`src/rtl/cnn_weight_bank_loader.sv`:
```
// Weight-port initiator: streams NBANK*2^(AW+3) words into the banked weight RAM,
// then optionally reads them back and compares the read sum against the write sum.
module cnn_weight_bank_loader #(
  parameter int AW     = 4,
  parameter int DW     = 24,
  parameter int NBANK  = 6,
  parameter int VERIFY = 1
) (
  input  logic          CLK,
  input  logic          RST,
  input  logic          START,
  input  logic          WIN_VALID,
  input  logic [DW-1:0] WIN_DATA,
  output logic          WIN_READY,
  output logic          W_WEN,
  output logic          W_REN,
  output logic [AW+5:0] W_ADDR,
  output logic [DW-1:0] W_WDATA,
  input  logic [DW-1:0] W_RDATA,
  output logic          BUSY,
  output logic          DONE,
  output logic          CHK_OK,
  output logic          CHK_ERR
);

  localparam int CW     = AW + 6;
  localparam int SW     = DW + AW + 6;
  localparam int NWORDS = NBANK * (2 ** (AW + 3));
  localparam logic [CW-1:0] LAST_IDX = CW'(NWORDS - 1);
  localparam logic [CW-1:0] N_IDX    = CW'(NWORDS);
  localparam logic [CW-1:0] ONE      = CW'(1);

  typedef enum logic [2:0] {
    ST_IDLE  = 3'd0,
    ST_LOAD  = 3'd1,
    ST_READ  = 3'd2,
    ST_DRAIN = 3'd3,
    ST_FIN   = 3'd4
  } state_t;

  state_t        state_r;
  state_t        state_next_s;
  logic [CW-1:0] cnt_r;
  logic [CW-1:0] addr_r;
  logic [DW-1:0] wdata_r;
  logic [SW-1:0] wsum_r;
  logic [SW-1:0] rsum_r;
  logic [SW-1:0] rsum_next_s;
  logic          win_ready_r;
  logic          wen_r;
  logic          ren_r;
  logic          rdv_r;
  logic          busy_r;
  logic          done_r;
  logic          chk_ok_r;
  logic          chk_err_r;
  logic          hs_s;
  logic          last_hs_s;
  logic          rd_issue_s;

  // Handshake decode and read-sum accumulation term.
  always_comb begin
    hs_s        = 1'b0;
    last_hs_s   = 1'b0;
    rd_issue_s  = 1'b0;
    rsum_next_s = rsum_r;
    hs_s        = (state_r == ST_LOAD) && WIN_VALID && win_ready_r;
    last_hs_s   = hs_s && (cnt_r == LAST_IDX);
    rd_issue_s  = (state_r == ST_READ) && (cnt_r != N_IDX);
    if (rdv_r) begin
      rsum_next_s = rsum_r + SW'(W_RDATA);
    end else begin
      rsum_next_s = rsum_r;
    end
  end

  // Next-state logic; load-only builds still pass through DRAIN so DONE trails the last write by one cycle.
  always_comb begin
    state_next_s = state_r;
    case (state_r)
      ST_IDLE: begin
        if (START) state_next_s = ST_LOAD;
        else       state_next_s = ST_IDLE;
      end
      ST_LOAD: begin
        if (last_hs_s) state_next_s = (VERIFY != 0) ? ST_READ : ST_DRAIN;
        else           state_next_s = ST_LOAD;
      end
      ST_READ: begin
        if (cnt_r == N_IDX) state_next_s = ST_DRAIN;
        else                state_next_s = ST_READ;
      end
      ST_DRAIN: state_next_s = ST_FIN;
      ST_FIN:   state_next_s = ST_IDLE;
      default:  state_next_s = ST_IDLE;
    endcase
  end

  // State register.
  always_ff @(posedge CLK) begin
    if (RST) begin
      state_r <= ST_IDLE;
    end else begin
      state_r <= state_next_s;
    end
  end

  // Datapath: counters, sums and every registered output.
  always_ff @(posedge CLK) begin
    if (RST) begin
      cnt_r       <= '0;
      addr_r      <= '0;
      wdata_r     <= '0;
      wsum_r      <= '0;
      rsum_r      <= '0;
      win_ready_r <= 1'b0;
      wen_r       <= 1'b0;
      ren_r       <= 1'b0;
      rdv_r       <= 1'b0;
      busy_r      <= 1'b0;
      done_r      <= 1'b0;
      chk_ok_r    <= 1'b0;
      chk_err_r   <= 1'b0;
    end else begin
      win_ready_r <= (state_next_s == ST_LOAD);
      wen_r       <= 1'b0;
      ren_r       <= 1'b0;
      done_r      <= 1'b0;
      rdv_r       <= ren_r;
      rsum_r      <= rsum_next_s;
      case (state_r)
        ST_IDLE: begin
          if (START) begin
            cnt_r     <= '0;
            wsum_r    <= '0;
            rsum_r    <= '0;
            chk_ok_r  <= 1'b0;
            chk_err_r <= 1'b0;
            busy_r    <= 1'b1;
          end
        end
        ST_LOAD: begin
          if (hs_s) begin
            wen_r   <= 1'b1;
            addr_r  <= cnt_r;
            wdata_r <= WIN_DATA;
            wsum_r  <= wsum_r + SW'(WIN_DATA);
            cnt_r   <= last_hs_s ? '0 : cnt_r + ONE;
          end
        end
        ST_READ: begin
          if (rd_issue_s) begin
            ren_r  <= 1'b1;
            addr_r <= cnt_r;
            cnt_r  <= cnt_r + ONE;
          end
        end
        ST_DRAIN: begin
          done_r <= 1'b1;
          busy_r <= 1'b0;
          if (VERIFY != 0) begin
            chk_ok_r  <= (rsum_next_s == wsum_r);
            chk_err_r <= (rsum_next_s != wsum_r);
          end else begin
            chk_ok_r  <= 1'b1;
            chk_err_r <= 1'b0;
          end
        end
        ST_FIN: begin
          done_r <= 1'b0;
        end
        default: begin
          done_r <= 1'b0;
        end
      endcase
    end
  end

  assign WIN_READY = win_ready_r;
  assign W_WEN     = wen_r;
  assign W_REN     = ren_r;
  assign W_ADDR    = addr_r;
  assign W_WDATA   = wdata_r;
  assign BUSY      = busy_r;
  assign DONE      = done_r;
  assign CHK_OK    = chk_ok_r;
  assign CHK_ERR   = chk_err_r;

endmodule

```
`config.mk`:
```
export PLATFORM = ihp-sg13g2
export DESIGN_NAME = cnn_weight_bank_loader
export DESIGN_NICKNAME = d
export VERILOG_FILES = /design/src/rtl/cnn_weight_bank_loader.sv
export SDC_FILE = /design/constraint.sdc
export NUM_CORES = 1
export LEC_CHECK = 0
export BUFFER_PORTS_ARGS = -buffer_cell sg13g2_buf_2
export CAP_MARGIN = 20
export CELL_PAD_IN_SITES_DETAIL_PLACEMENT = 1
export CELL_PAD_IN_SITES_GLOBAL_PLACEMENT = 1
export CORE_MARGIN = 18
export CORE_UTILIZATION = 45
export DETAILED_ROUTE_END_ITERATION = 16
export PLACE_DENSITY = 0.8
export SLEW_MARGIN = 15
export SYNTH_ARGS = -nofsm -noshare
export SYNTH_HDL_FRONTEND = slang
export SYNTH_SLANG_ARGS = --single-unit
```
`constraint.sdc`:
```
create_clock -name CLK -period 3.3 [get_ports CLK]
set_clock_uncertainty 0.1 [all_clocks]
set_input_delay 0.495 -clock CLK [delete_from_list [all_inputs] [get_ports CLK]]
set_output_delay 0.495 -clock CLK [all_outputs]
set_load 0.01 [all_outputs]
```
-- Yosys cells after proc, flatten, opt, wreduce, memory -nomap -nowiden
Index checks and enable logic that the tools add are counted.
- add/sub/neg operators: 3
- eq/ne operators: 12
- muxes and demuxes: 26
- bitwise gates (word level): 2
- reductions and logical operators: 16
- operators with widths (kind ; count):
    $mux 34 ; 5
    $add 34x24->34 ; 2
    $pmux 34 s2 ; 1
    $mux 10 ; 6
    $eq 34x34->1 ; 1
    $ne 34x34->1 ; 1
    $pmux 10 s3 ; 1
    $eq 10x10->1 const B ; 2
    $pmux 10 s2 ; 1
    $pmux 3 s4 ; 1
    $add 10x1->10 const B ; 1
    $ne 10x10->1 const B ; 1
    $mux 1 ; 7
    $eq 3x1->1 const B ; 2
    $eq 3x2->1 const B ; 2
    $ne 2x2->1 const B ; 3
    $pmux 1 s2 ; 3
    $reduce_and 3->1 ; 2
    $reduce_bool 2->1 ; 3
    $logic_and 1x1->1 ; 4
    $reduce_and 2->1 ; 2
    $reduce_and 4->1 ; 1
    $reduce_or 2->1 ; 2
    $logic_not 3->1 ; 1
    other kinds (3) ; 4
- register bits after elaboration: 123
- output and inout port bits: 41

-- Longest topological paths before layout
Gate-level depths: netlist of the first run.
- word-level depth: 7
- mapped depth: 17
- depth with buffers taken out: 13

-- Least setup slack after synthesis of the first run
No wires, ideal clock.
- kind: input-to-reg
- start point: in W_RDATA[8]
- end point: reg chk_ok_r (netlist: CHK_OK)
- setup time: 0.119 ns
- arrival: 2.384 ns
- setup slack: 0.696 ns
- cell stages on the path: 17
- cell sequence: buf_8 > nor2_1 > a221oi_1 > o21ai_1 > buf_4 > a21oi_2 > a221oi_1 > buf_2 > buf_4 > a221oi_1 > nor4_1 > xor2_1 > nor2_1 > nor4_1 > nand4_1 > or4_1 > nand2_1
- longest elaborated chain between the ends: 4
- ends and longest elaborated chain (item ; RTL line ; source):
    start: declaration ; 19 ; input logic [DW-1:0] W_RDATA,
    $add 34x24->34 ; 71 ; rsum_next_s = rsum_r + SW'(W_RDATA);
    $mux 34 ; 70 ; if (rdv_r) begin
    $eq 34x34->1 ; 162 ; chk_ok_r <= (rsum_next_s == wsum_r);
    $pmux 1 s2 ; 131 ; case (state_r)
    end signal: assignment ; 162 ;
    end: declaration ; 55 ; logic chk_ok_r;
No other way between the ends.
A chain may end at the register's enable or synchronous reset.

-- Worst setup path after layout of the first run
- start point: reg rsum_r[2]
- end point: reg chk_ok_r (netlist: CHK_OK)
- longest elaborated chain between the ends: 4
- ends and longest elaborated chain (item ; RTL line ; source):
    start: declaration ; 47 ; logic [SW-1:0] rsum_r;
    start signal: assignment ; 130 ; rsum_r <= rsum_next_s;
    $add 34x24->34 ; 71 ;
    $mux 34 (*) ; 70 ;
    $eq 34x34->1 (*) ; 162 ;
    $pmux 1 s2 (*) ; 131 ;
Every way passes the cells marked *; elsewhere a longest branch is shown, timed or not.

==> results of run 1 <==
==> cells by family (layout without fill, tap and decap cells) <==
kind of cell	Yosys count	count (layout)	synth area share, %
and+or+nand+nor	709	709	32.3
AOI/OAI and AO/OA	335	335	17.8
buffers and inverters	217	317	9.36
DFF	122	122	30.8
xor gates and xnor gates	114	114	8.52
muxes	12	12	1.12
other	1	122	0.0374
==> per-layer routing <==
layer | track usage [%] | share of wire, %
Metal5 | 0 | 0.057
Metal4 | 0.155 | 3.4
Metal3 | 15.3 | 40
Metal2 | 28.4 | 56
==> placed cells by master (no fill, tap or decap), types with 6 or more instances in the layout <==
| master | netlist | final |
|---|---|---|
| inv_1 | 66 | 72 |
| nand2_1 | 161 | 161 |
| dfrbpq_1 | 122 | 122 |
| nand2b_1 | 39 | 39 |
| nand3_1 | 53 | 53 |
| nor3_1 | 50 | 50 |
| a22oi_1 | 33 | 33 |
| buf_8 | 13 | 33 |
| or4_1 | 12 | 12 |
| tiehi | 1 | 122 |
| or2_1 | 29 | 29 |
| nor4_1 | 28 | 28 |
| and3_1 | 18 | 18 |
| or3_1 | 6 | 6 |
| a21o_1 | 45 | 45 |
| nor2b_1 | 24 | 24 |
| buf_1 | 105 | 98 |
| mux2_1 | 12 | 12 |
| o21ai_1 | 93 | 93 |
| buf_2 | 14 | 96 |
| and2_1 | 38 | 38 |
| buf_16 | 0 | 16 |
| xnor2_1 | 79 | 79 |
| nor2_1 | 173 | 173 |
| a21oi_1 | 127 | 127 |
| and4_1 | 12 | 12 |
| nand3b_1 | 20 | 20 |
| nand4_1 | 39 | 39 |
| xor2_1 | 35 | 35 |
| a221oi_1 | 33 | 33 |
==> cell type report <==
class,instances,area (um^2),area share (%)
repair buffers,194,1580,7.20
multi-input cells,1170,11600,52.9
flip-flops and latches,122,5980,27.2
clock inverters,6,32.7,0.149
tie cells,122,885,4.03
inverters,68,374,1.70
clock buffers,49,1500,6.85
==> worst max-delay path, stage by stage (launching register included) <==
cell and delay [ns]:
dfrbpq_1 0.20, buf_1 0.16, inv_1 0.12, a221oi_1 0.12, o21ai_1 0.19, a21oi_2 0.15, o21ai_1 0.30, buf_1 0.22
a22oi_1 0.18, o21ai_1 0.28, xnor2_1 0.20, a21o_1 0.15, a22oi_1 0.07, or4_1 0.23, or4_1 0.16, nand2_1 0.03
==> worst min-delay path by stage <==
stage | startpoint | endpoint | slack (ns) | depth (start not counted)
after global routing | WIN_DATA[0] | W_WDATA[0] | 0.21 | 3
after CTS | W_REN | rdv_r | 0.19 | 1
after floorplan | W_REN | rdv_r | 0.18 | 1
final | W_REN | rdv_r | 0.19 | 1
after detailed placement | W_REN | rdv_r | 0.18 | 1
after global placement | W_ADDR[1] | W_ADDR[1] | 0.18 | 2
==> power breakdown <==
| group | switching (mW) | total [mW] | internal [mW] |
|---|---|---|---|
| clock network | 0.633 | 2.07 | 1.44 |
| logic | 0.182 | 0.272 | 0.0908 |
| registers | 0.0109 | 2.03 | 2.02 |
==> per-stage QoR <==
step | setup slack, ns | utilization [%] | area (um^2) | power (mW)
2_1_floorplan | 0.696 | - | 20300 | 2.24
3_3_place_gp | 0.0812 | 48.3 | 20400 | 2.31
3_5_place_dp | -0.00270 | 48.3 | 20400 | 2.32
4_1_cts | 0.327 | 51.9 | 22000 | 4.39
5_1_grt | 0.0810 | 51.9 | 22000 | 4.51
6_report | 0.310 | 51.9 | 22000 | 4.38
==> sequential cells by signal (all words and copies together), names as in the netlist <==
signal,flops
cnt_r,10
W_REN,1
wsum_r,34
WIN_READY,1
state_r,2
CHK_OK,1
rsum_r,34
rdv_r,1
CHK_ERR,1
W_WDATA,24
BUSY,1
DONE,1
W_WEN,1
W_ADDR,10
==> flow_metrics.env, run 1 <==
export IMPL_r2r_slack_ns=0.31
export IMPL_grt_first_pass_wirelength_um=74700
export IMPL_numPortBuffers=92
export IMPL_ys_flop_type="dfrbpq_1"
export IMPL_syn_to_final_growth_pct=13.2
export IMPL_cts_buffers=49
export IMPL_slew_viol_final=0
export IMPL_cts_root_buf="buf_8"
export IMPL_fmax_mhz=334
export IMPL_fillers=3171
export IMPL_grt_antenna_before_repair=0
export IMPL_rsz0062_at_grt="false"
export IMPL_ys_top_cells_by_area="dfrbpq_1 (31%), nor2_1 (6.5%), nand2_1 (6.0%)"
export IMPL_wl_per_cell_um=27.5
export IMPL_finalSetupViolCount=0
export IMPL_cp_start_kind="flop"
export IMPL_critPathMaxFanout=8
export IMPL_slew_headroom_pct=82.6
export IMPL_startpoint="rsum_r[2]"
export IMPL_clockBufferDepth=3
export IMPL_design_core_area_mm2=0.0423
export IMPL_dp_hpwl_um=37200
export IMPL_yosysSeqAreaShare_pct=30.8
export IMPL_route_metal4_wl_um=1600
export IMPL_critPathArrivalTime_ns=3.14
export IMPL_gp_congestion=0.490
export IMPL_routed_wl_metal3_um=19200
export IMPL_dpl_cell_count=1676
export IMPL_period_minus_slack_ns=2.99
export IMPL_drv_fanout=1
export IMPL_cellPowerDensity_mw_per_mm2=199
export IMPL_via_per_inst=6.29
export IMPL_ys_types=38
export IMPL_path_clk_slew_ns=0.03
export IMPL_rr_endpoint="CHK_OK"
export IMPL_finalWirelength_um=47600
export IMPL_hp_class="flop to flop"
export IMPL_grt_pass1_vias=10970
export IMPL_holdWs_ns=0.193
export IMPL_die_area_mm2=0.0594
export IMPL_required_ns=3.45
export IMPL_drt_pass1_iter_count=6
export IMPL_grt_usage_pct=10.6
export IMPL_synth_top_cell_area_share_pct=30.8
export IMPL_drive_above_1_share_pct=9.13
export IMPL_cts_htree_levels=5
export IMPL_cts_repair_resized=0
export IMPL_crit_type="flop to flop"
export IMPL_initial_utilization_pct=45.9
export IMPL_vias=10895
export IMPL_synth_top_cell_by_area="dfrbpq_1"
export IMPL_hold_buffers=0
export IMPL_wl_metal2_um=26800
export IMPL_synth_area_mm2=0.0194
export IMPL_grt_max_degree=17
export IMPL_io_pins=93
export IMPL_cts_setup_buffers=0
export IMPL_clkSinkCount=122
export IMPL_cts_tree="built"
export IMPL_drc=0
export IMPL_n_antenna_cell=0
export IMPL_tns_ns=0
export IMPL_status="finished, violations left"
export IMPL_syn_area_per_cell_um2=12.9
export IMPL_row_count=54
export IMPL_ir_worst_vdd_mv=2.68
export IMPL_die_h_um=244
export IMPL_worstSetupEndpoint="CHK_OK"
export IMPL_clk_latency_ns=0.37
export IMPL_drt_iter0_markers=805
export IMPL_r2r_start="rsum_r[2]"
export IMPL_fin_nets=1779
export IMPL_r2r_cells=15
export IMPL_min_period_over_period_pct=90.6
export IMPL_synth_ff_latch_count=122
export IMPL_netlist_instances=1510
export IMPL_nWellTaps=0
export IMPL_hold_viol=0
export IMPL_p_leak_nw=1180
export IMPL_worst_pin_slew_ns=0.435
export IMPL_synth_commonest_cells="nor2_1 (173), nand2_1 (161), a21oi_1 (127)"
export IMPL_grt_ovfl_total=0
export IMPL_drv_cap=0
export IMPL_synth_most_common_cell="nor2_1"
export IMPL_final_cells=1731
export IMPL_critPathCaptureType="flop"
export IMPL_violations="fanout limit"
export IMPL_die_x_um=244
export IMPL_ant_nets=0
export IMPL_ys_warn_count=1
(Power assumes the default switching activity.)
==> inputs of run 2 (changes only) <==
--- a/config.mk
+++ b/config.mk
@@ -9,10 +9,11 @@
 export CAP_MARGIN = 20
 export CELL_PAD_IN_SITES_DETAIL_PLACEMENT = 1
 export CELL_PAD_IN_SITES_GLOBAL_PLACEMENT = 1
+export CORE_ASPECT_RATIO = 1.25
 export CORE_MARGIN = 18
-export CORE_UTILIZATION = 45
+export CORE_UTILIZATION = 48
 export DETAILED_ROUTE_END_ITERATION = 16
-export PLACE_DENSITY = 0.8
+export PLACE_DENSITY = 0.84
 export SLEW_MARGIN = 15
 export SYNTH_ARGS = -nofsm -noshare
 export SYNTH_HDL_FRONTEND = slang
==> run 2 against run 1 <==
  * The run still ends with fanout limit unresolved
  * Cell count up 0.12%
  * Sequential share of layout area about the same
  * Core utilization up 3.0 points
  * Flip-flop and latch count unchanged
  * Die area down 5.2%
  * Sequential power about the same
  * Maximum frequency down 1.8%
  * Power about the same
  * Critical path depth unchanged
==> flow_metrics.env, run 2 (synthesis gave the netlist of run 1 again) <==
export IMPL_status="finished, violations left"
export IMPL_violations="fanout limit"
export IMPL_clk_latency_ns=0.37
export IMPL_cts_tree="built"
export IMPL_row_count=59
export IMPL_grt_first_pass_wirelength_um=73800
export IMPL_critPathArrivalTime_ns=3.19
export IMPL_cts_repair_resized=0
export IMPL_hold_viol=0
export IMPL_finalSetupViolCount=0
export IMPL_drt_pass1_iter_count=5
export IMPL_rsz0062_at_grt="false"
export IMPL_dp_hpwl_um=37000
export IMPL_final_common_cell="nor2_1"
export IMPL_syn_to_final_growth_pct=13.2
export IMPL_drv_cap=0
export IMPL_cts_htree_levels=5
export IMPL_drt_iter0_markers=761
export IMPL_slew_viol_final=0
export IMPL_initial_utilization_pct=48.5
export IMPL_hp_class="flop to flop"
export IMPL_min_period_over_period_pct=92.3
export IMPL_nWellTaps=0
export IMPL_path_clk_slew_ns=0.03
export IMPL_grt_max_degree=17
export IMPL_vias=11099
export IMPL_critPathTopFamily="simple AND/OR/NAND/NOR gates"
export IMPL_slew_headroom_pct=83.6
export IMPL_path_common_cell="a221oi_1"
export IMPL_required_ns=3.45
export IMPL_tns_ns=0
export IMPL_n_antenna_cell=0
export IMPL_drive_above_1_share_pct=9.00
export IMPL_cellPowerDensity_mw_per_mm2=199
export IMPL_io_pins=93
export IMPL_grt_usage_pct=11.0
export IMPL_die_h_um=261
export IMPL_worst_pin_slew_ns=0.411
export IMPL_clockBufferDepth=3
export IMPL_critPathSlowestCell="o21ai_1"
export IMPL_fin_nets=1781
export IMPL_cts_setup_buffers=0
export IMPL_via_per_inst=6.40
export IMPL_finalWirelength_um=47200
export IMPL_cts_buffers=49
export IMPL_ir_worst_vdd_mv=5.52
export IMPL_numPortBuffers=92
export IMPL_cp_slowest_stage_delay_ns=0.31
export IMPL_gp_congestion=0.509
export IMPL_dp_slack_ns=0.107
export IMPL_critPathMaxFanout=8
export IMPL_fmax_mhz=328
export IMPL_path_cells="buf_1, nor2_1, a221oi_1, o21ai_1, a21oi_2, a221oi_1, buf_1, a221oi_1, nor4_1, xor2_1, nor2_1, nor4_1, nand4_1, or4_1, nand2_1"
export IMPL_design_core_area_mm2=0.0400
export IMPL_grt_antenna_before_repair=0
export IMPL_cp_start_kind="flop"
export IMPL_period_minus_slack_ns=3.05
export IMPL_grt_pass1_vias=10897
export IMPL_cts_root_buf="buf_8"
export IMPL_clkSinkCount=122
export IMPL_die_x_um=216
export IMPL_crit_type="flop to flop"
export IMPL_p_leak_nw=1040
export IMPL_ant_nets=0
export IMPL_setup_ws_ns=0.255
export IMPL_fillers=2964
export IMPL_wl_per_cell_um=27.2
export IMPL_hold_buffers=0
export IMPL_drc=0
export IMPL_grt_ovfl_total=0
export IMPL_critPathCaptureType="flop"
export IMPL_drv_fanout=1
export IMPL_die_area_mm2=0.0563
export IMPL_final_cell_mix="nor2_1 (173), nand2_1 (161), a21oi_1 (127)"
export IMPL_critPathBufInv=2
==> run 2: cell types whose count changed in the layout (fill, tap and decap cells not counted) <==
cell   before  now
buf_2      96   94
buf_1      98  102
==> run 2: per-layer routing <==
layer / wire, um / track usage (%) / share of wire (%) / up-vias
Metal1: - / - / - / 5595
Metal2: 27700 / 31.2 / 59 / 5138
Metal3: 17000 / 14.3 / 36 / 362
Metal4: 2400 / 0.182 / 5.1 / 4
Metal5: 19 / 0 / 0.040 / -
==> run 2: area by class of cell <==
cell class | instances | area [um^2] | share of cell area [%]
clock inverters | 6 | 32.7 | 0.149
clock buffers | 49 | 1500 | 6.84
tie cells | 122 | 885 | 4.03
multi-input cells | 1170 | 11600 | 52.8
inverters | 68 | 374 | 1.70
repair buffers | 196 | 1590 | 7.25
flip-flops and latches | 122 | 5980 | 27.2
==> run 2: power breakdown <==
group	internal [mW]	switching, mW
Sequential	2.02	0.0110
Combinational	0.0912	0.179
Clock	1.44	0.631
Total	3.55	0.821
==> run 2: worst paths after layout <==
check	from	endpoint	slack [ns]	depth (start not counted)
max	rsum_r[8]	CHK_OK	0.25	15
min reg2reg	W_ADDR[7]	W_ADDR[7]	0.19	2
max reg2reg	rsum_r[8]	CHK_OK	0.25	15
min	W_ADDR[7]	W_ADDR[7]	0.19	2
==> run 2: worst reg2reg max path: stages, from the launching register on <==
cell      delay, ns
dfrbpq_1       0.22
buf_1          0.14
nor2_1         0.12
a221oi_1       0.11
o21ai_1        0.31
a21oi_2        0.18
a221oi_1       0.17
buf_1          0.21
a221oi_1       0.13
nor4_1         0.24
xor2_1         0.21
nor2_1         0.07
nor4_1         0.22
nand4_1        0.23
or4_1          0.24
nand2_1        0.03
==> run 2: metrics by stage <==
stage               cell area (um^2)  instances  utilization (%)  power (mW)  hold slack (ns)
floorplan                      20300       1631                -        2.24            0.183
global placement               20400       1678             51.1        2.31            0.183
detailed placement             20400       1678             51.1        2.31            0.188
CTS                            22000       1733             54.9        4.38            0.182
global route                   22000       1733             54.9        4.50            0.187
finish                         22000       1733             54.9        4.38            0.192
==> inputs of run 3 (changes only) <==
--- a/config.mk
+++ b/config.mk
@@ -13,7 +13,8 @@
 export CORE_MARGIN = 18
 export CORE_UTILIZATION = 48
 export DETAILED_ROUTE_END_ITERATION = 16
-export PLACE_DENSITY = 0.84
+export PLACE_DENSITY = 0.94
+export SKIP_LAST_GASP = 1
 export SLEW_MARGIN = 15
 export SYNTH_ARGS = -nofsm -noshare
 export SYNTH_HDL_FRONTEND = slang
==> run 3 against run 2 <==
  * The run still ends with fanout limit unresolved
  * Core utilization shrank 0.10 points
  * Maximum frequency shrank 1.3%
  * Die area is the same
  * Critical path depth shrank 1
  * Sequential share of layout area is essentially flat
  * Non-clock buffer count shrank 5
  * Via count grew 7.7%
  * Register-to-register slack lost 0.04 ns
  * Cell count shrank 0.29%
  * Power grew 0.62%
  * Clock power is essentially flat
  * Critical endpoint unchanged
  * Highest routed layer unchanged
==> flow_metrics.env, run 3 (synthesis gave the netlist of run 1 again) <==
export IMPL_status="finished, violations left"
export IMPL_violations="fanout limit"
export IMPL_path_depth=14
export IMPL_clockBufferDepth=3
export IMPL_grt_ovfl_total=0
export IMPL_drv_fanout=1
export IMPL_critPathMaxFanout=8
export IMPL_p_sw_share_pct=19.2
export IMPL_fin_nets=1776
export IMPL_final_cells=1728
export IMPL_clk_latency_ns=0.38
export IMPL_setup_ws_ns=0.214
export IMPL_final_common_cell="nor2_1"
export IMPL_nWellTaps=0
export IMPL_die_h_um=261
export IMPL_cts_buffers=49
export IMPL_finalSetupViolCount=0
export IMPL_cellPowerDensity_mw_per_mm2=201
export IMPL_via_per_inst=6.91
export IMPL_cts_htree_levels=5
export IMPL_cts_tree="built"
export IMPL_vias=11949
export IMPL_die_x_um=216
export IMPL_dp_slack_ns=0.0758
export IMPL_ant_nets=0
export IMPL_drv_cap=0
export IMPL_min_period_over_period_pct=93.5
export IMPL_gp_congestion=0.501
export IMPL_dpl_cell_count=1673
export IMPL_power_mw=4.40
export IMPL_p_sw_mw=0.847
export IMPL_crit_type="flop to flop"
export IMPL_critPathArrivalTime_ns=3.23
export IMPL_hold_viol=0
export IMPL_design_core_area_mm2=0.0400
export IMPL_numPortBuffers=92
export IMPL_required_ns=3.44
export IMPL_critPathBufInv=1
export IMPL_slew_headroom_pct=84.5
export IMPL_final_cell_mix="nor2_1 (173), nand2_1 (161), a21oi_1 (127)"
export IMPL_io_pins=93
export IMPL_fmax_mhz=324
export IMPL_drt_iter0_markers=1135
export IMPL_comb_power_share_pct=6.5
export IMPL_hold_buffers=0
export IMPL_cp_slowest_stage_delay_ns=0.29
export IMPL_n_antenna_cell=0
export IMPL_syn_to_final_growth_pct=13.0
export IMPL_path_clk_slew_ns=0.03
export IMPL_grt_first_pass_wirelength_um=82100
export IMPL_die_area_mm2=0.0563
export IMPL_initial_utilization_pct=48.5
export IMPL_dp_hpwl_um=37300
export IMPL_critPathTopFamily="compound AO/OA/AOI/OAI gates"
export IMPL_slew_viol_final=0
export IMPL_critPathCaptureType="flop"
export IMPL_drc=0
export IMPL_p_leak_nw=1030
export IMPL_wl_per_cell_um=30.6
export IMPL_path_cells="nand3_1, a221oi_1, o21ai_1, a21oi_2, o21ai_1, buf_1, a22oi_1, o21ai_1, nor2_1, nor2_1, a221oi_1, nand4_1, or4_1, nand2_1"
export IMPL_r2r_cells=14
export IMPL_path_common_cell="o21ai_1"
export IMPL_p_clk_share_pct=47.4
export IMPL_ir_worst_vdd_mv=3.16
export IMPL_drive_above_1_share_pct=8.91
export IMPL_p_int_mw=3.55
export IMPL_rsz0062_at_grt="false"
export IMPL_hp_class="flop to flop"
export IMPL_row_count=59
export IMPL_fillers=2970
export IMPL_grt_pass1_vias=11574
export IMPL_tns_ns=0
export IMPL_critPathSlowestCell="dfrbpq_1"
export IMPL_clkSinkCount=122
export IMPL_finalWirelength_um=52900
export IMPL_cts_setup_buffers=0
export IMPL_cp_start_kind="flop"
export IMPL_fin_util_pct=54.8
export IMPL_r2r_slack_ns=0.21
export IMPL_whs_path_depth=2
export IMPL_cts_root_buf="buf_8"
export IMPL_power_frac_seq_pct=46.2
export IMPL_period_minus_slack_ns=3.09
export IMPL_drt_pass1_iter_count=5
export IMPL_grt_usage_pct=12.4
export IMPL_worst_pin_slew_ns=0.388
export IMPL_grt_antenna_before_repair=0
export IMPL_grt_max_degree=17
run 3: cell count changes in the layout (fill, tap and decap cells not counted):
cell   change
buf_1      -3
buf_2      -2
run 3: power by group through the flow:
stage | registers, mW | logic, mW | clock network [mW]
after global placement | 2.05 | 0.253 | 0
after detailed placement | 2.05 | 0.263 | 0
after CTS | 2.03 | 0.274 | 2.09
after floorplan | 2.04 | 0.194 | 0
final | 2.03 | 0.284 | 2.09
after global routing | 2.03 | 0.312 | 2.17
run 3: area by class of cell:
| type | count | area (um^2) | area share [%] |
|---|---|---|---|
| sequential | 122 | 5980 | 27.2 |
| timing repair buffer | 191 | 1550 | 7.08 |
| clock buffer | 49 | 1500 | 6.86 |
| multi-input combinational | 1170 | 11600 | 52.9 |
| tie | 122 | 885 | 4.04 |
| clock inverter | 6 | 32.7 | 0.149 |
| inverter | 68 | 374 | 1.70 |
run 3: tightest hold or removal path: cells and delay by family, from the launching register on:
family,cells,cell delay [ns]
and+or+nand+nor,1,0.04
AOI/OAI and AO/OA,1,0.05
DFF,1,0.17
run 3: what timing repair did:
action	CTS	global route
endpoints found under the setup margin	0	2
hold endpoints to repair	0	0
resized for setup	0	0
run 3: final timing paths:
kind / from / end
max: rsum_r[1] / CHK_OK
min: W_WDATA[2] / W_WDATA[2]
max reg2reg: rsum_r[1] / CHK_OK
min reg2reg: W_WDATA[2] / W_WDATA[2]
run 3: layer usage:
metal   vias to the layer above  GRT usage [%]  wire [um]
Metal1                     5566              -          -
Metal2                     5682           34.2      28700
Metal3                      697           15.6      18900
Metal4                        4           1.62       5240
Metal5                        -              0          1
run 3: through the flow:
step	instance area [um^2]	hold slack [ns]
floorplan	20300	0.183
global placement	20400	0.184
detailed placement	20400	0.189
CTS	21900	0.176
global route	21900	0.183
finish	21900	0.194
